`src/rtl/axil_rr_arbiter_if.sv`:
```
`default_nettype none
// ============================================================================
// Module      : axil_rr_arbiter_if
// Description : AXI4-Lite channel bundle (AW/W/B/AR/R) used on every port
//               of the two-master arbiter.
// Revision    : 1.0 - initial release
// ============================================================================
interface axil_rr_arbiter_if #(
    parameter int ADDR_W = 32,
    parameter int DATA_W = 32
);
    logic                  awvalid;
    logic                  awready;
    logic [ADDR_W-1:0]     awaddr;
    logic [2:0]            awprot;
    logic                  wvalid;
    logic                  wready;
    logic [DATA_W-1:0]     wdata;
    logic [DATA_W/8-1:0]   wstrb;
    logic                  bvalid;
    logic                  bready;
    logic [1:0]            bresp;
    logic                  arvalid;
    logic                  arready;
    logic [ADDR_W-1:0]     araddr;
    logic [2:0]            arprot;
    logic                  rvalid;
    logic                  rready;
    logic [DATA_W-1:0]     rdata;
    logic [1:0]            rresp;

    // Initiator side: drives addresses, write data and response readies.
    modport master (
        output awvalid, awaddr, awprot, wvalid, wdata, wstrb, bready,
               arvalid, araddr, arprot, rready,
        input  awready, wready, bvalid, bresp, arready, rvalid, rdata, rresp
    );

    // Target side: drives readies and responses.
    modport slave (
        input  awvalid, awaddr, awprot, wvalid, wdata, wstrb, bready,
               arvalid, araddr, arprot, rready,
        output awready, wready, bvalid, bresp, arready, rvalid, rdata, rresp
    );
endinterface
`default_nettype wire

```
`src/rtl/axil_rr_arbiter.sv`:
```
`default_nettype none
// ============================================================================
// Module      : axil_rr_arbiter
// Description : Two-master to one-slave AXI4-Lite arbiter. One complete
//               transaction per grant, round-robin between masters, write
//               before read. Define ARB_FIXED_PRIO_EN for fixed m0 priority.
// Revision    : 1.0 - initial release
// ============================================================================
module axil_rr_arbiter #(
    parameter int ADDR_W = 32,
    parameter int DATA_W = 32
) (
    input  wire logic          sysclk,
    input  wire logic          rst,
    axil_rr_arbiter_if.slave   m0,
    axil_rr_arbiter_if.slave   m1,
    axil_rr_arbiter_if.master  s,
    output logic [1:0]         grant,
    output logic               busy
);

    localparam int          c_STRB_W = DATA_W / 8;
    localparam logic [1:0]  S_IDLE   = 2'd0;
    localparam logic [1:0]  S_WR     = 2'd1;
    localparam logic [1:0]  S_RD     = 2'd2;

    logic [1:0]             r_state;
    logic                   r_owner;
    logic [1:0]             r_grant;
    logic                   r_busy;
`ifndef ARB_FIXED_PRIO_EN
    logic                   r_last;
`endif

    logic                   w_req0;
    logic                   w_req1;
    logic                   w_pick;
    logic                   w_pick_aw;
    logic                   w_wr;
    logic                   w_rd;
    logic                   w_src;

    logic                   w_awvalid;
    logic [ADDR_W-1:0]      w_awaddr;
    logic [2:0]             w_awprot;
    logic                   w_wvalid;
    logic [DATA_W-1:0]      w_wdata;
    logic [c_STRB_W-1:0]    w_wstrb;
    logic                   w_bready;
    logic                   w_arvalid;
    logic [ADDR_W-1:0]      w_araddr;
    logic [2:0]             w_arprot;
    logic                   w_rready;

    // ------------------------------------------------------------------
    // Arbitration decision, evaluated only while idle
    // ------------------------------------------------------------------
    assign w_req0 = m0.awvalid | m0.arvalid;
    assign w_req1 = m1.awvalid | m1.arvalid;

    always_comb begin
        w_pick = 1'b0;
        if (w_req0 && w_req1) begin
`ifdef ARB_FIXED_PRIO_EN
            w_pick = 1'b0;
`else
            w_pick = ~r_last;
`endif
        end else if (w_req1) begin
            w_pick = 1'b1;
        end
    end

    assign w_pick_aw = w_pick ? m1.awvalid : m0.awvalid;

    // ------------------------------------------------------------------
    // Transaction FSM
    // ------------------------------------------------------------------
    always_ff @(posedge sysclk) begin
        if (rst) begin
            r_state <= S_IDLE;
            r_owner <= 1'b0;
            r_grant <= 2'b00;
            r_busy  <= 1'b0;
`ifndef ARB_FIXED_PRIO_EN
            r_last  <= 1'b1;
`endif
        end else begin
            case (r_state)
                S_IDLE: begin
                    if (w_req0 || w_req1) begin
                        r_owner <= w_pick;
                        r_state <= w_pick_aw ? S_WR : S_RD;
                        r_grant <= w_pick ? 2'b10 : 2'b01;
                        r_busy  <= 1'b1;
                    end
                end
                S_WR: begin
                    if (s.bvalid && w_bready) begin
`ifndef ARB_FIXED_PRIO_EN
                        r_last  <= r_owner;
`endif
                        r_state <= S_IDLE;
                        r_grant <= 2'b00;
                        r_busy  <= 1'b0;
                    end
                end
                S_RD: begin
                    if (s.rvalid && w_rready) begin
`ifndef ARB_FIXED_PRIO_EN
                        r_last  <= r_owner;
`endif
                        r_state <= S_IDLE;
                        r_grant <= 2'b00;
                        r_busy  <= 1'b0;
                    end
                end
                default: begin
                    r_state <= S_IDLE;
                    r_grant <= 2'b00;
                    r_busy  <= 1'b0;
                end
            endcase
        end
    end

    assign grant = r_grant;
    assign busy  = r_busy;

    // ------------------------------------------------------------------
    // Channel routing; source falls back to m0 while idle
    // ------------------------------------------------------------------
    assign w_wr  = (r_state == S_WR);
    assign w_rd  = (r_state == S_RD);
    assign w_src = r_owner & (r_state != S_IDLE);

    assign w_awvalid = w_src ? m1.awvalid : m0.awvalid;
    assign w_awaddr  = w_src ? m1.awaddr  : m0.awaddr;
    assign w_awprot  = w_src ? m1.awprot  : m0.awprot;
    assign w_wvalid  = w_src ? m1.wvalid  : m0.wvalid;
    assign w_wdata   = w_src ? m1.wdata   : m0.wdata;
    assign w_wstrb   = w_src ? m1.wstrb   : m0.wstrb;
    assign w_bready  = w_src ? m1.bready  : m0.bready;
    assign w_arvalid = w_src ? m1.arvalid : m0.arvalid;
    assign w_araddr  = w_src ? m1.araddr  : m0.araddr;
    assign w_arprot  = w_src ? m1.arprot  : m0.arprot;
    assign w_rready  = w_src ? m1.rready  : m0.rready;

    assign s.awvalid = w_wr & w_awvalid;
    assign s.awaddr  = w_awaddr;
    assign s.awprot  = w_awprot;
    assign s.wvalid  = w_wr & w_wvalid;
    assign s.wdata   = w_wdata;
    assign s.wstrb   = w_wstrb;
    assign s.bready  = w_wr & w_bready;
    assign s.arvalid = w_rd & w_arvalid;
    assign s.araddr  = w_araddr;
    assign s.arprot  = w_arprot;
    assign s.rready  = w_rd & w_rready;

    // Only the owner ever sees ready/valid from the slave.
    assign m0.awready = w_wr & ~r_owner & s.awready;
    assign m0.wready  = w_wr & ~r_owner & s.wready;
    assign m0.bvalid  = w_wr & ~r_owner & s.bvalid;
    assign m0.bresp   = s.bresp;
    assign m0.arready = w_rd & ~r_owner & s.arready;
    assign m0.rvalid  = w_rd & ~r_owner & s.rvalid;
    assign m0.rdata   = s.rdata;
    assign m0.rresp   = s.rresp;

    assign m1.awready = w_wr & r_owner & s.awready;
    assign m1.wready  = w_wr & r_owner & s.wready;
    assign m1.bvalid  = w_wr & r_owner & s.bvalid;
    assign m1.bresp   = s.bresp;
    assign m1.arready = w_rd & r_owner & s.arready;
    assign m1.rvalid  = w_rd & r_owner & s.rvalid;
    assign m1.rdata   = s.rdata;
    assign m1.rresp   = s.rresp;

endmodule
`default_nettype wire

```
`src/flat_wrapper.sv`:
```
// flat-port wrapper written by rule: the top's interface ports become plain ports
module axil_rr_arbiter_flat 
#(
    parameter int ADDR_W = 32,
    parameter int DATA_W = 32
)
  (sysclk, rst, grant, busy, m0_awvalid, m0_awaddr, m0_awprot, m0_wvalid, m0_wdata, m0_wstrb, m0_bready, m0_arvalid, m0_araddr, m0_arprot, m0_rready, m0_awready, m0_wready, m0_bvalid, m0_bresp, m0_arready, m0_rvalid, m0_rdata, m0_rresp, m1_awvalid, m1_awaddr, m1_awprot, m1_wvalid, m1_wdata, m1_wstrb, m1_bready, m1_arvalid, m1_araddr, m1_arprot, m1_rready, m1_awready, m1_wready, m1_bvalid, m1_bresp, m1_arready, m1_rvalid, m1_rdata, m1_rresp, s_awvalid, s_awaddr, s_awprot, s_wvalid, s_wdata, s_wstrb, s_bready, s_arvalid, s_araddr, s_arprot, s_rready, s_awready, s_wready, s_bvalid, s_bresp, s_arready, s_rvalid, s_rdata, s_rresp);
  axil_rr_arbiter_if #(.ADDR_W(ADDR_W), .DATA_W(DATA_W)) m0_i ();
  axil_rr_arbiter_if #(.ADDR_W(ADDR_W), .DATA_W(DATA_W)) m1_i ();
  axil_rr_arbiter_if #(.ADDR_W(ADDR_W), .DATA_W(DATA_W)) s_i ();
  input  wire logic sysclk;
  input  wire logic rst;
  output logic [1:0] grant;
  output logic busy;
  input wire logic [$bits(m0_i.awvalid)-1:0] m0_awvalid;
  input wire logic [$bits(m0_i.awaddr)-1:0] m0_awaddr;
  input wire logic [$bits(m0_i.awprot)-1:0] m0_awprot;
  input wire logic [$bits(m0_i.wvalid)-1:0] m0_wvalid;
  input wire logic [$bits(m0_i.wdata)-1:0] m0_wdata;
  input wire logic [$bits(m0_i.wstrb)-1:0] m0_wstrb;
  input wire logic [$bits(m0_i.bready)-1:0] m0_bready;
  input wire logic [$bits(m0_i.arvalid)-1:0] m0_arvalid;
  input wire logic [$bits(m0_i.araddr)-1:0] m0_araddr;
  input wire logic [$bits(m0_i.arprot)-1:0] m0_arprot;
  input wire logic [$bits(m0_i.rready)-1:0] m0_rready;
  output wire logic [$bits(m0_i.awready)-1:0] m0_awready;
  output wire logic [$bits(m0_i.wready)-1:0] m0_wready;
  output wire logic [$bits(m0_i.bvalid)-1:0] m0_bvalid;
  output wire logic [$bits(m0_i.bresp)-1:0] m0_bresp;
  output wire logic [$bits(m0_i.arready)-1:0] m0_arready;
  output wire logic [$bits(m0_i.rvalid)-1:0] m0_rvalid;
  output wire logic [$bits(m0_i.rdata)-1:0] m0_rdata;
  output wire logic [$bits(m0_i.rresp)-1:0] m0_rresp;
  input wire logic [$bits(m1_i.awvalid)-1:0] m1_awvalid;
  input wire logic [$bits(m1_i.awaddr)-1:0] m1_awaddr;
  input wire logic [$bits(m1_i.awprot)-1:0] m1_awprot;
  input wire logic [$bits(m1_i.wvalid)-1:0] m1_wvalid;
  input wire logic [$bits(m1_i.wdata)-1:0] m1_wdata;
  input wire logic [$bits(m1_i.wstrb)-1:0] m1_wstrb;
  input wire logic [$bits(m1_i.bready)-1:0] m1_bready;
  input wire logic [$bits(m1_i.arvalid)-1:0] m1_arvalid;
  input wire logic [$bits(m1_i.araddr)-1:0] m1_araddr;
  input wire logic [$bits(m1_i.arprot)-1:0] m1_arprot;
  input wire logic [$bits(m1_i.rready)-1:0] m1_rready;
  output wire logic [$bits(m1_i.awready)-1:0] m1_awready;
  output wire logic [$bits(m1_i.wready)-1:0] m1_wready;
  output wire logic [$bits(m1_i.bvalid)-1:0] m1_bvalid;
  output wire logic [$bits(m1_i.bresp)-1:0] m1_bresp;
  output wire logic [$bits(m1_i.arready)-1:0] m1_arready;
  output wire logic [$bits(m1_i.rvalid)-1:0] m1_rvalid;
  output wire logic [$bits(m1_i.rdata)-1:0] m1_rdata;
  output wire logic [$bits(m1_i.rresp)-1:0] m1_rresp;
  output wire logic [$bits(s_i.awvalid)-1:0] s_awvalid;
  output wire logic [$bits(s_i.awaddr)-1:0] s_awaddr;
  output wire logic [$bits(s_i.awprot)-1:0] s_awprot;
  output wire logic [$bits(s_i.wvalid)-1:0] s_wvalid;
  output wire logic [$bits(s_i.wdata)-1:0] s_wdata;
  output wire logic [$bits(s_i.wstrb)-1:0] s_wstrb;
  output wire logic [$bits(s_i.bready)-1:0] s_bready;
  output wire logic [$bits(s_i.arvalid)-1:0] s_arvalid;
  output wire logic [$bits(s_i.araddr)-1:0] s_araddr;
  output wire logic [$bits(s_i.arprot)-1:0] s_arprot;
  output wire logic [$bits(s_i.rready)-1:0] s_rready;
  input wire logic [$bits(s_i.awready)-1:0] s_awready;
  input wire logic [$bits(s_i.wready)-1:0] s_wready;
  input wire logic [$bits(s_i.bvalid)-1:0] s_bvalid;
  input wire logic [$bits(s_i.bresp)-1:0] s_bresp;
  input wire logic [$bits(s_i.arready)-1:0] s_arready;
  input wire logic [$bits(s_i.rvalid)-1:0] s_rvalid;
  input wire logic [$bits(s_i.rdata)-1:0] s_rdata;
  input wire logic [$bits(s_i.rresp)-1:0] s_rresp;
  assign m0_i.awvalid = m0_awvalid;
  assign m0_i.awaddr = m0_awaddr;
  assign m0_i.awprot = m0_awprot;
  assign m0_i.wvalid = m0_wvalid;
  assign m0_i.wdata = m0_wdata;
  assign m0_i.wstrb = m0_wstrb;
  assign m0_i.bready = m0_bready;
  assign m0_i.arvalid = m0_arvalid;
  assign m0_i.araddr = m0_araddr;
  assign m0_i.arprot = m0_arprot;
  assign m0_i.rready = m0_rready;
  assign m0_awready = m0_i.awready;
  assign m0_wready = m0_i.wready;
  assign m0_bvalid = m0_i.bvalid;
  assign m0_bresp = m0_i.bresp;
  assign m0_arready = m0_i.arready;
  assign m0_rvalid = m0_i.rvalid;
  assign m0_rdata = m0_i.rdata;
  assign m0_rresp = m0_i.rresp;
  assign m1_i.awvalid = m1_awvalid;
  assign m1_i.awaddr = m1_awaddr;
  assign m1_i.awprot = m1_awprot;
  assign m1_i.wvalid = m1_wvalid;
  assign m1_i.wdata = m1_wdata;
  assign m1_i.wstrb = m1_wstrb;
  assign m1_i.bready = m1_bready;
  assign m1_i.arvalid = m1_arvalid;
  assign m1_i.araddr = m1_araddr;
  assign m1_i.arprot = m1_arprot;
  assign m1_i.rready = m1_rready;
  assign m1_awready = m1_i.awready;
  assign m1_wready = m1_i.wready;
  assign m1_bvalid = m1_i.bvalid;
  assign m1_bresp = m1_i.bresp;
  assign m1_arready = m1_i.arready;
  assign m1_rvalid = m1_i.rvalid;
  assign m1_rdata = m1_i.rdata;
  assign m1_rresp = m1_i.rresp;
  assign s_awvalid = s_i.awvalid;
  assign s_awaddr = s_i.awaddr;
  assign s_awprot = s_i.awprot;
  assign s_wvalid = s_i.wvalid;
  assign s_wdata = s_i.wdata;
  assign s_wstrb = s_i.wstrb;
  assign s_bready = s_i.bready;
  assign s_arvalid = s_i.arvalid;
  assign s_araddr = s_i.araddr;
  assign s_arprot = s_i.arprot;
  assign s_rready = s_i.rready;
  assign s_i.awready = s_awready;
  assign s_i.wready = s_wready;
  assign s_i.bvalid = s_bvalid;
  assign s_i.bresp = s_bresp;
  assign s_i.arready = s_arready;
  assign s_i.rvalid = s_rvalid;
  assign s_i.rdata = s_rdata;
  assign s_i.rresp = s_rresp;
  axil_rr_arbiter #(.ADDR_W(ADDR_W), .DATA_W(DATA_W)) u_core (.sysclk(sysclk), .rst(rst), .m0(m0_i), .m1(m1_i), .s(s_i), .grant(grant), .busy(busy));
endmodule
```
`config.mk`:
```
export PLATFORM = ihp-sg13g2
export DESIGN_NAME = axil_rr_arbiter_flat
export DESIGN_NICKNAME = d
export VERILOG_FILES = /design/src/rtl/axil_rr_arbiter_if.sv /design/src/rtl/axil_rr_arbiter.sv /design/src/flat_wrapper.sv
export SDC_FILE = /design/constraint.sdc
export NUM_CORES = 1
export LEC_CHECK = 0
export BUFFER_PORTS_ARGS = -buffer_cell sg13g2_buf_2
export CAP_MARGIN = 0
export CORE_UTILIZATION = 27
export DETAILED_ROUTE_END_ITERATION = 6
export PLACE_DENSITY = 0.81
export SLEW_MARGIN = 10
export SYNTH_ARGS = -nofsm -noshare
export SYNTH_HDL_FRONTEND = slang
export SYNTH_SLANG_ARGS = --single-unit
```
`constraint.sdc`:
```
create_clock -name sysclk -period 0.8 [get_ports sysclk]
set_input_delay 0.08 -clock sysclk [delete_from_list [all_inputs] [get_ports sysclk]]
set_output_delay 0.08 -clock sysclk [all_outputs]
set_load 0.02 [all_outputs]
```
; After elaboration in Yosys (flattened, before gate mapping)
; Index checks and enable logic that the tools add are counted.
[op_classes]
n_eq_ne = 5
mux = 29
bitwise = 24
n_reduce_logical = 10
[op_table]
columns = op, n
row1 = two-way mux 32 bit, 3
row2 = AND 1 bit, 20
row3 = two-way mux 1 bit, 13
row4 = two-way mux 2 bit, 6
row5 = case mux 2 bit (3 select lines), 2
row6 = two-way mux 3 bit, 2
row7 = AND reduction 3 bit, 2
row8 = two-way mux 4 bit, 1
row9 = "!= test 2 bit, second input constant", 2
row10 = nonzero test 2 bit, 2
row11 = logical AND 1 bit, 3
row12 = case mux 1 bit (3 select lines), 1
row13 = "== test 2 x 1 -> 1 bit, second input constant", 1
row14 = "== test 2 bit, second input constant", 1
row15 = logical NOT 2 bit, 1
row16 = "!= test 2 x 1 -> 1 bit, second input constant", 1
row17 = inverter 1 bit, 2
row18 = OR 1 bit, 2
row19 = case mux 1 bit (2 select lines), 1
row20 = AND reduction 2 bit, 1
row21 = logical OR 1 bit, 1
[word_totals]
ff_bits = 7
in_bits = 265
output_inout_bits = 196
elab_cells = 73

; Depth between registers and ports, before layout
; Gate-level depths: netlist of the first run.
[logic_depth]
ltp_word = 7
depth_mapped = 6
depth_no_buf = 4

; Worst setup path before layout of the first run
; No wires, ideal clock.
[synth_path]
path_kind = register -> output
start = register u_core.r_state[1]
end = output s_awaddr[0]
arrival_ns = 0.862
required_time_ns = 0.720
slack_ns = -0.142
stages_incl_launch_ff = 7
path_buffers = 4
path_cell_list = dfrbpq_1 -> buf_8 -> o21ai_1 -> buf_8 -> buf_16 -> buf_16 -> mux2_1
[synth_via]
elab_chain_cells = 3
[synth_lines]
columns = item, line_no
row1 = "start, declared", axil_rr_arbiter.sv:27  ; logic [1:0] r_state;
row2 = "start signal, assigned", axil_rr_arbiter.sv:93  ; r_state <= w_pick_aw ? S_WR : S_RD;
row3 = nonzero test 2 bit, axil_rr_arbiter.sv:135  ; assign w_src = r_owner & (r_state != S_IDLE);
row4 = AND 1 bit, axil_rr_arbiter.sv:135
row5 = two-way mux 32 bit, axil_rr_arbiter.sv:138  ; assign w_awaddr = w_src ? m1.awaddr : m0.awaddr;
row6 = "end, declared", flat_wrapper.sv:54  ; output wire logic [$bits(s_i.awaddr)-1:0] s_awaddr;
; No other way between the ends.

; Worst setup path in the final report of the first run
[layout_path]
start = register u_core.r_state[1]
end = output s_araddr[17]
[layout_via]
elab_chain_cells = 3
[layout_lines]
columns = item, line_no
row1 = nonzero test 2 bit, axil_rr_arbiter.sv:135
row2 = AND 1 bit, axil_rr_arbiter.sv:135
row3 = two-way mux 32 bit, axil_rr_arbiter.sv:145  ; assign w_araddr = w_src ? m1.araddr : m0.araddr;
row4 = "end, declared", flat_wrapper.sv:61  ; output wire logic [$bits(s_i.araddr)-1:0] s_araddr;
; No other way between the ends.

==> results of run 1 <==
-- registers in the layout, summed over array words and instances, names as in the netlist --
register	cells
u_core.r_state	2
u_core.r_last	1
u_core.r_owner	1
u_core.grant	2
u_core.busy	1
-- routing by layer --
metal,vias up,GRT usage [%]
Metal5,-,0
Metal4,2,0.776
Metal3,202,22.0
Metal2,1782,30.7
Metal1,1535,-
-- final timing paths --
check | to | slack [ns] | cells after the start
setup / recovery | s_araddr[17] | -0.40 | 6
hold / removal | u_core.r_state[0] | 0.09 | 2
setup reg to reg | u_core.grant[0] | -0.15 | 7
hold reg to reg | u_core.busy | 0.31 | 2
-- what timing repair did --
action | CTS | global route
setup endpoints to repair | 128 | 128
pin swaps | 1 | 14
gates resized for setup | 112 | 58
setup buffers | 11 | 8
-- layout make-up --
class / instances / area (um2) / area share (%)
tie cells: 7 / 50.8 / 0.576
inverters: 2 / 18.1 / 0.206
clock buffers: 3 / 43.5 / 0.493
flip-flops and latches: 7 / 348 / 3.95
multi-input cells: 172 / 2840 / 32.1
clock inverters: 1 / 5.44 / 0.0617
repair buffers: 410 / 5520 / 62.6
-- per-stage QoR --
| stage | std cells | cell area, um2 |
|---|---|---|
| after floorplan | 276 | 4160 |
| after global placement | 580 | 6870 |
| after detailed placement | 580 | 6870 |
| after CTS | 595 | 8350 |
| after global routing | 602 | 8830 |
| final | 602 | 8830 |
-- cells by family after synthesis --
group / Yosys count / synth area share, %
buffers and inverters: 90 / 25.6
AND/OR/NAND/NOR: 42 / 9.52
other: 1 / 0.185
flip-flops: 7 / 8.73
multiplexers: 110 / 50.9
AO/OA/AOI/OAI: 20 / 5.13
-- placed cells by master, fill, tap and decap left out, drive strengths merged, types with 3 or more instances in the layout --
| master | Yosys | final |
|---|---|---|
| nand2 | 10 | 10 |
| dfrbpq | 7 | 7 |
| buf | 88 | 413 |
| nor2 | 8 | 8 |
| a21oi | 10 | 10 |
| and2 | 6 | 6 |
| or2 | 3 | 3 |
| o21ai | 6 | 6 |
| nor3 | 3 | 3 |
| tiehi | 1 | 7 |
| nand2b | 4 | 4 |
| mux2 | 110 | 110 |
| inv | 2 | 3 |
-- report_power, final --
part	switching (mW)	internal, mW
clock network	0.0958	0.141
logic	0.993	1.54
registers	0.0169	0.523
==> key figures, run 1 <==
Drt
  • Routed WL: 27000 um
  • Final ANT Viol Nets: 0
  • Routed WL per cell: 44.8 um
  • Metal4 Routed Length: 1430 um
  • DR top layer: Metal5
  • Via-per-instance ratio: 5.85
  • Starting DRT DRC Count: 292
  • WL Metal3: 12800 um
  • Metal2 WL: 12800 um
  • Drt drc: 0
  • Via count: 3521
  • Initial DRT Pass Iterations: 4

Timing
  • Setup TNS: -41.77 ns
  • Tmin final: 1.20 ns
  • Final Setup Violations: 128
  • Skew final: 0.00129 ns
  • RSZ-0062 raised after global routing: yes
  • Max-fanout violation count: 0
  • Period utilization: 150%
  • Slew margin rel.: 92.4%
  • Max Slew Vio Count: 0
  • Fmax: 834 MHz
  • Min Hold Slack: 0.0892 ns
  • Worst-Margin Slew: 0.189 ns
  • Final Hold Viols: 0
  • Final WS setup: -0.399 ns

Synth
  • Mapped Area: 0.00393 mm2
  • Yosys cell types: 26
  • Largest area contributor in the netlist: mux2_1
  • Ys Warns: 1
  • Yosys reg bits: 7
  • Cells after Synth: 270
  • Top cell type's share of synthesized area: 50.4%
  • Ys flop type: dfrbpq_1
  • Most frequent cells after synthesis: 109 x mux2_1, 73 x buf_1, 10 x buf_8, 10 x nand2_1, 9 x a21oi_1
  • Top-count cell post-synth: mux2_1
  • Sequential share of the synthesized area: 8.73%
  • Avg Cell Area, Syn: 14.5 um2
  • Synth top area cells: mux2_1 50%, buf_1 13%, dfrbpq_1 8.7%

Global route
  • GRT Util Overall: 13.1%
  • GR Overflow Total: 0
  • First-pass GRT wire length: 33300 um
  • Number of global-route vias before repair: 3351
  • Largest net degree at the start of global routing: 9
  • Initial antenna violation count: 0

Die
  • Starting Density: 27.9%
  • # IOs: 461
  • Core Region: 0.0141 mm2
  • Tapcell count: 0
  • Row cnt: 31
  • Die width: 156 um
  • Die H: 156 um
  • Die Area: 0.0242 mm2

Setup path
  • Crit path from: u_core.r_state[1]
  • Worst endpoint required time: 0.72 ns
  • Startpoint Class: flop
  • Setup crit end kind: output port
  • Worst r2r src: u_core.r_state[1]
  • CP delay by family, top: buffers and inverters
  • Worst setup path class: reg2out
  • Worst Path Arrival: 1.12 ns
  • CP cell instances: o21ai_1 > buf_4 > buf_8 > buf_1 > mux2_2 > buf_4
  • Buffers and inverters on the worst path: 4
  • Most used cell, CP: buf_4
  • Crit path largest cell delay: 0.19 ns
  • CP max-delay cell: mux2_2
  • Critical path peak fanout: 8

Clock network
  • Clk Latency, worst-skew pair: 0.17 ns
  • Clock sinks: 7
  • Clk pin slew, worst setup/hold paths: 0.04 ns
  • CTS root buf: buf_4
  • H-tree depth: 1
  • CTS tree: built
  • Clk buf depth: 2
  • CTS buffer count: 3
  • Hold Buf Count CTS: 0

Hold path
  • Hold_sp: rst
  • Worst Hold Class: in2reg

Pwr
  • P per Cell Area: 375 mW/mm2
  • Lkg Pwr: 462 nW
  • Total power: 3.31 mW
  • VDD IR max: 10.6 mV

Cells and area
  • Layout fillers: 653
  • Area growth syn-to-layout: 125%
  • NumNets Final: 868
  • Share of cells above drive strength 1: 86.4%
  • End-of-flow core utilization: 62.8%
  • Diodes inserted: 0

Placed design
  • Post-Place Setup Slack: -0.246 ns
  • Placer congestion estimate: 0.648
  • Port Buffers: 352
  • HPWL after DPL: 19800 um

Job
  • Max-cap violations: 0

Status
  • Status: complete, but fails checks
  • Failing checks: negative setup slack
No activity file was read; power rests on OpenSTA's default activity.
==> run 2, diff against run 1 <==
--- a/config.mk
+++ b/config.mk
@@ -10,6 +10,7 @@
 export CORE_UTILIZATION = 27
 export DETAILED_ROUTE_END_ITERATION = 6
 export PLACE_DENSITY = 0.81
+export REMOVE_ABC_BUFFERS = 1
 export SLEW_MARGIN = 10
 export SYNTH_ARGS = -nofsm -noshare
 export SYNTH_HDL_FRONTEND = slang
==> key figures, run 2 (synthesis gave the netlist of run 1 again) <==
Cells and area
  • Share of cells above drive strength 1: 68.3% (-18 points)
  • FF/Latch Area: 347 um2 (-0.52%)
  • NumNets Final: 884 (+1.8%)
  • Post-route cell area: 0.00841 mm2 (-4.7%)
  • Layout fillers: 675 (+3.4%)
  • Area used by multi-input combinational logic: 0.00265 mm2 (-6.6%)
  • Commonest non-fill, non-tap cells in the layout: 311 x buf_2, 108 x mux2_1, 56 x buf_8
  • Most common cell after layout, fill and taps aside: buf_2
  • Area growth syn-to-layout: 114%
  • Diodes inserted: 0 (unchanged)

Drt
  • Via-per-instance ratio: 6.04 (+3.3%)
  • Drt drc: 0 (unchanged)
  • Final ANT Viol Nets: 0 (unchanged)
  • Initial DRT Pass Iterations: 5 (+1)
  • Routed WL per cell: 50.8 um (+13%)
  • Starting DRT DRC Count: 303 (+3.8%)
  • Routed WL: 31400 um (+16%)
  • Via count: 3733 (+6.0%)

Global route
  • GR Overflow Total: 0 (unchanged)
  • Largest net degree at the start of global routing: 9 (unchanged)
  • Number of global-route vias before repair: 3363 (+0.36%)
  • GRT Util Overall: 15.3% (+2.2 points)
  • Initial antenna violation count: 0 (unchanged)
  • First-pass GRT wire length: 37000 um (+11%)

Clock network
  • Clk Latency, worst-skew pair: 0.16 ns (about the same)
  • CTS buffer count: 3 (unchanged)
  • CTS root buf: buf_4
  • Clk buf depth: 2 (unchanged)
  • H-tree depth: 1 (unchanged)
  • CTS tree: built
  • Clk pin slew, worst setup/hold paths: 0.04 ns (about the same)
  • Clock sinks: 7 (unchanged)

Timing
  • Tmin final: 1.20 ns (-0.000268 ns)
  • Skew final: 0.00188 ns (+0.000587 ns)
  • Final WS setup: -0.399 ns (+0.000268 ns)
  • Period utilization: 150% (about the same)
  • Min Hold Slack: 0.102 ns (+0.0131 ns)
  • Final Setup Violations: 128 (unchanged)
  • Worst-Margin Slew: 0.256 ns (+0.0667 ns)
  • Max-fanout violation count: 0 (unchanged)
  • Slew margin rel.: 89.8% (-2.7 points)
  • Final Hold Viols: 0 (unchanged)
  • Max Slew Vio Count: 0 (unchanged)
  • RSZ-0062 raised after global routing: yes
  • Fmax: 834 MHz (about the same)

Setup path
  • Setup crit end kind: output port
  • CP max-delay cell: mux2_1
  • Worst setup path class: reg2out
  • Worst Reg-to-Reg Cells: 7 (unchanged)
  • Buffers and inverters on the worst path: 4 (unchanged)
  • Worst endpoint required time: 0.72 ns (about the same)
  • CP delay by family, top: buffers and inverters
  • CP cell instances: o21ai_1 > buf_8 > buf_16 > buf_16 > mux2_1 > buf_8
  • Worst path depth: 6 (unchanged)
  • Critical path peak fanout: 8 (unchanged)
  • Worst Path Arrival: 1.12 ns (about the same)
  • Startpoint Class: flop
  • Crit path largest cell delay: 0.19 ns (about the same)

Die
  • Core Region: 0.0141 mm2 (unchanged)
  • Die H: 156 um (unchanged)
  • Tapcell count: 0 (unchanged)
  • Row cnt: 31 (unchanged)
  • # IOs: 461 (unchanged)
  • Die width: 156 um (unchanged)
  • Starting Density: 27.9% (unchanged)
  • Die Area: 0.0242 mm2 (unchanged)

Pwr
  • Lkg Pwr: 473 nW (+2.3%)
  • VDD IR max: 9.22 mV (-13%)
  • P per Cell Area: 365 mW/mm2 (-2.7%)

Status
  • Status: complete, but fails checks
  • Failing checks: negative setup slack

Placed design
  • HPWL after DPL: 26400 um (+33%)
  • Port Buffers: 352 (unchanged)
  • Dpl cell area: 0.00678 mm2 (-1.2%)
  • Placer congestion estimate: 0.639 (-1.3%)

Job
  • Max-cap violations: 0 (unchanged)

Hold path
  • Worst Hold Class: in2reg
  • WHS Path Cells: 2 (unchanged)
-- run 2: cell type report --
class / instances / area share [%]
tie: 7 / 0.604
timing repair buffer: 426 / 63.1
clock inverter: 1 / 0.0647
sequential: 7 / 4.12
multi-input combinational: 172 / 31.5
clock buffer: 3 / 0.518
inverter: 2 / 0.151
-- run 2: layer usage --
layer	part of all wire, %	global-route usage [%]	up-vias	routed length (um)
Metal2	45	34.2	1803	14100
Metal4	11	5.30	78	3520
Metal1	-	-	1565	-
Metal3	38	20.4	287	12100
Metal5	5.3	3.18	-	1650
-- run 2: what timing repair did --
action                     CTS  global route
setup endpoints to repair  128           128
resized for setup           84            51
setup buffers                7            16
hold buffers                 0             0
pin swaps                    8             9
-- run 2: worst register-to-register path, delay by kind of cell, from the launching register on --
family	cells	stage delay (ns)
AOI/OAI and AO/OA	3	0.46
buffers and inverters	3	0.23
DFF	1	0.18
and+or+nand+nor	1	0.08
-- run 2: final timing paths --
check	from	to	slack [ns]
worst min register to register	u_core.busy	u_core.busy	0.31
worst min-delay path	rst	u_core.r_state[1]	0.10
worst max-delay path	u_core.r_state[1]	s_araddr[17]	-0.40
worst max register to register	u_core.r_state[1]	u_core.grant[1]	-0.27
-- run 2: power breakdown --
group,total (mW),switching [mW],internal [mW]
combinational,2.31,0.965,1.34
clock,0.229,0.0875,0.141
sequential,0.538,0.0170,0.521
-- run 2: per-stage QoR --
stage / std cells / TNS, ns / power [mW] / setup WS [ns] / utilization, %
floorplan: 188 / -423.56 / 1.55 / -3.99 / -
global placement: 592 / -18.28 / 2.23 / -0.211 / 48.2
detailed placement: 592 / -20.72 / 2.27 / -0.228 / 48.2
CTS: 603 / -40.91 / 2.75 / -0.381 / 54.0
global route: 618 / -51.44 / 3.19 / -0.455 / 59.8
finish: 618 / -43.13 / 3.07 / -0.399 / 59.8
==> run 3, diff against run 2 <==
--- a/config.mk
+++ b/config.mk
@@ -9,7 +9,7 @@
 export CAP_MARGIN = 0
 export CORE_UTILIZATION = 27
 export DETAILED_ROUTE_END_ITERATION = 6
-export PLACE_DENSITY = 0.81
+export PLACE_DENSITY = 0.89
 export REMOVE_ABC_BUFFERS = 1
 export SLEW_MARGIN = 10
 export SYNTH_ARGS = -nofsm -noshare
==> key figures, run 3 (synthesis gave the netlist of run 1 again) <==
Status
  • Status: complete, but fails checks
  • Failing checks: negative setup slack

Timing
  • Slew margin rel.: 92.9% (+3.1 points)
  • Setup TNS: -40.23 ns (+2.90 ns)
  • Min Hold Slack: 0.0999 ns (-0.00235 ns)
  • Final Setup Violations: 128 (unchanged)
  • RSZ-0062 raised after global routing: yes
  • Tmin final: 1.18 ns (-0.0145 ns)
  • Final Hold Viols: 0 (unchanged)
  • Max Slew Vio Count: 0 (unchanged)
  • Fmax: 844 MHz (+1.2%)
  • Period utilization: 148% (-1.8 points)
  • Skew final: 0.00239 ns (+0.000511 ns)
  • Worst-Margin Slew: 0.177 ns (-0.0789 ns)
  • Final WS setup: -0.385 ns (+0.0145 ns)
  • Max-fanout violation count: 0 (unchanged)

Cells and area
  • End-of-flow core utilization: 56.4% (-3.4 points)
  • Fin cells: 594 (-3.9%)
  • FF/Latch Area: 343 um2 (-1.0%)
  • Layout fillers: 731 (+8.3%)
  • Diodes inserted: 0 (unchanged)
  • Most common cell after layout, fill and taps aside: buf_2
  • Share of cells above drive strength 1: 66.3% (-2.0 points)
  • NumNets Final: 860 (-2.7%)
  • Commonest non-fill, non-tap cells in the layout: 309 x buf_2, 106 x mux2_1, 46 x buf_8
  • Area used by multi-input combinational logic: 0.00259 mm2 (-2.4%)
  • Area growth syn-to-layout: 102%

Die
  • Die width: 156 um (unchanged)
  • # IOs: 461 (unchanged)
  • Core Region: 0.0141 mm2 (unchanged)
  • Starting Density: 27.9% (unchanged)
  • Tapcell count: 0 (unchanged)
  • Die H: 156 um (unchanged)
  • Row cnt: 31 (unchanged)
  • Die Area: 0.0242 mm2 (unchanged)

Clock network
  • CTS tree: built
  • H-tree depth: 1 (unchanged)
  • Clock sinks: 7 (unchanged)
  • CTS buffer count: 3 (unchanged)
  • Clk pin slew, worst setup/hold paths: 0.03 ns (about the same)
  • Clk buf depth: 2 (unchanged)
  • Clk Latency, worst-skew pair: 0.16 ns (about the same)
  • Hold Buf Count CTS: 0 (unchanged)
  • CTS root buf: buf_4

Hold path
  • Worst Hold Class: in2reg

Drt
  • Routed WL: 29000 um (-7.8%)
  • Drt drc: 0 (unchanged)
  • Via-per-instance ratio: 5.82 (-3.7%)
  • Initial DRT Pass Iterations: 4 (-1)
  • Via count: 3455 (-7.4%)
  • Final ANT Viol Nets: 0 (unchanged)
  • Starting DRT DRC Count: 289 (-4.6%)
  • Routed WL per cell: 48.8 um (-4.0%)

Setup path
  • Startpoint Class: flop
  • Crit path from: u_core.r_state[1]
  • CP cell instances: o21ai_1 > buf_8 > buf_16 > buf_16 > mux2_1 > buf_8
  • RR Endpoint: u_core.r_last
  • Setup crit end kind: output port
  • Worst setup path class: reg2out
  • CP max-delay cell: dfrbpq_1
  • Worst endpoint required time: 0.72 ns (about the same)
  • Worst r2r src: u_core.r_owner
  • Worst Reg-to-Reg Cells: 4 (-3)
  • Critical path peak fanout: 8 (unchanged)
  • Critical Path Sink: s_araddr[10]
  • R2R Setup Slk: -0.14 ns (+0.13 ns)
  • Crit path largest cell delay: 0.18 ns (about the same)
  • Worst Path Arrival: 1.10 ns (-0.02 ns)

Placed design
  • HPWL after DPL: 23700 um (-10%)
  • Placer congestion estimate: 0.603 (-5.6%)
  • Port Buffers: 352 (unchanged)
  • Dpl cells: 583 (-1.5%)

Global route
  • Number of global-route vias before repair: 3314 (-1.5%)
  • Metal2 usage: 30.6% (-3.6 points)
  • Most used routing layer in global routing: Metal2
  • GR Overflow Total: 0 (unchanged)
  • GR Layer Usage Metal3: 20.8% (+0.34 points)
  • Initial antenna violation count: 0 (unchanged)
  • First-pass GRT wire length: 34000 um (-8.0%)
  • GRT Metal4 Usage: 2.33% (-3.0 points)
  • Largest net degree at the start of global routing: 9 (unchanged)
  • GRT Util Overall: 13.9% (-1.4 points)

Pwr
  • Lkg Pwr: 484 nW (+2.3%)
  • VDD IR max: 3.68 mV (-60%)
  • Total power: 2.92 mW (-5.1%)
  • P per Cell Area: 367 mW/mm2 (+0.63%)

Job
  • Max-cap violations: 0 (unchanged)
run 3: cell types whose count changed in the layout (fill, tap and decap cells not counted), sizes merged:
cell  delta
buf     -24
run 3: power by group:
group	total, mW	switching, mW	internal (mW)
sequential	0.537	0.0179	0.519
combinational	2.15	0.920	1.23
clock	0.225	0.0840	0.141
total	2.92	1.02	1.89
run 3: worst min path at each step:
stage	startpoint	depth (start not counted)	slack, ns	end
global route	rst	2	0.09	u_core.grant[1]
global placement	s_rdata[18]	0	0.16	m0_rdata[18]
floorplan	rst	1	0.13	u_core.busy
CTS	rst	2	0.09	u_core.grant[1]
finish	rst	2	0.1	u_core.grant[0]
detailed placement	s_rdata[18]	0	0.16	m0_rdata[18]
run 3: per-stage QoR:
step | worst slack, ns | instance area, um2
finish | -0.385 | 7930
global route | -0.429 | 7930
CTS | -0.417 | 7520
detailed placement | -0.297 | 6790
global placement | -0.306 | 6790
floorplan | -3.99 | 2980
run 3: metal layers:
| layer | up-vias | wire length (um) | part of all wire (%) |
|---|---|---|---|
| Metal1 | 1516 | - | - |
| Metal2 | 1675 | 13000 | 45 |
| Metal3 | 232 | 12100 | 42 |
| Metal4 | 32 | 2290 | 7.9 |
| Metal5 | - | 1510 | 5.2 |
run 3: area by class of cell:
type	instances	share of cell area [%]
clock buffers	3	0.549
tie cells	7	0.640
flip-flops and latches	7	4.32
inverters	2	0.137
repair buffers	402	61.7
multi-input cells	172	32.6
clock inverters	1	0.0686
run 3: worst max-delay path: cells and delay by family (launching register included):
kind	cells	cell delay (ns)
compound gates	1	0.15
buf+inv	4	0.43
flops	1	0.18
mux	1	0.18
run 3: what timing repair did:
| item | in CTS | in global routing |
|---|---|---|
| pin swaps | 1 | 3 |
| setup endpoints to repair | 128 | 128 |
| setup buffers | 5 | 3 |
| resized for setup | 57 | 34 |
| gates cloned | 0 | 0 |
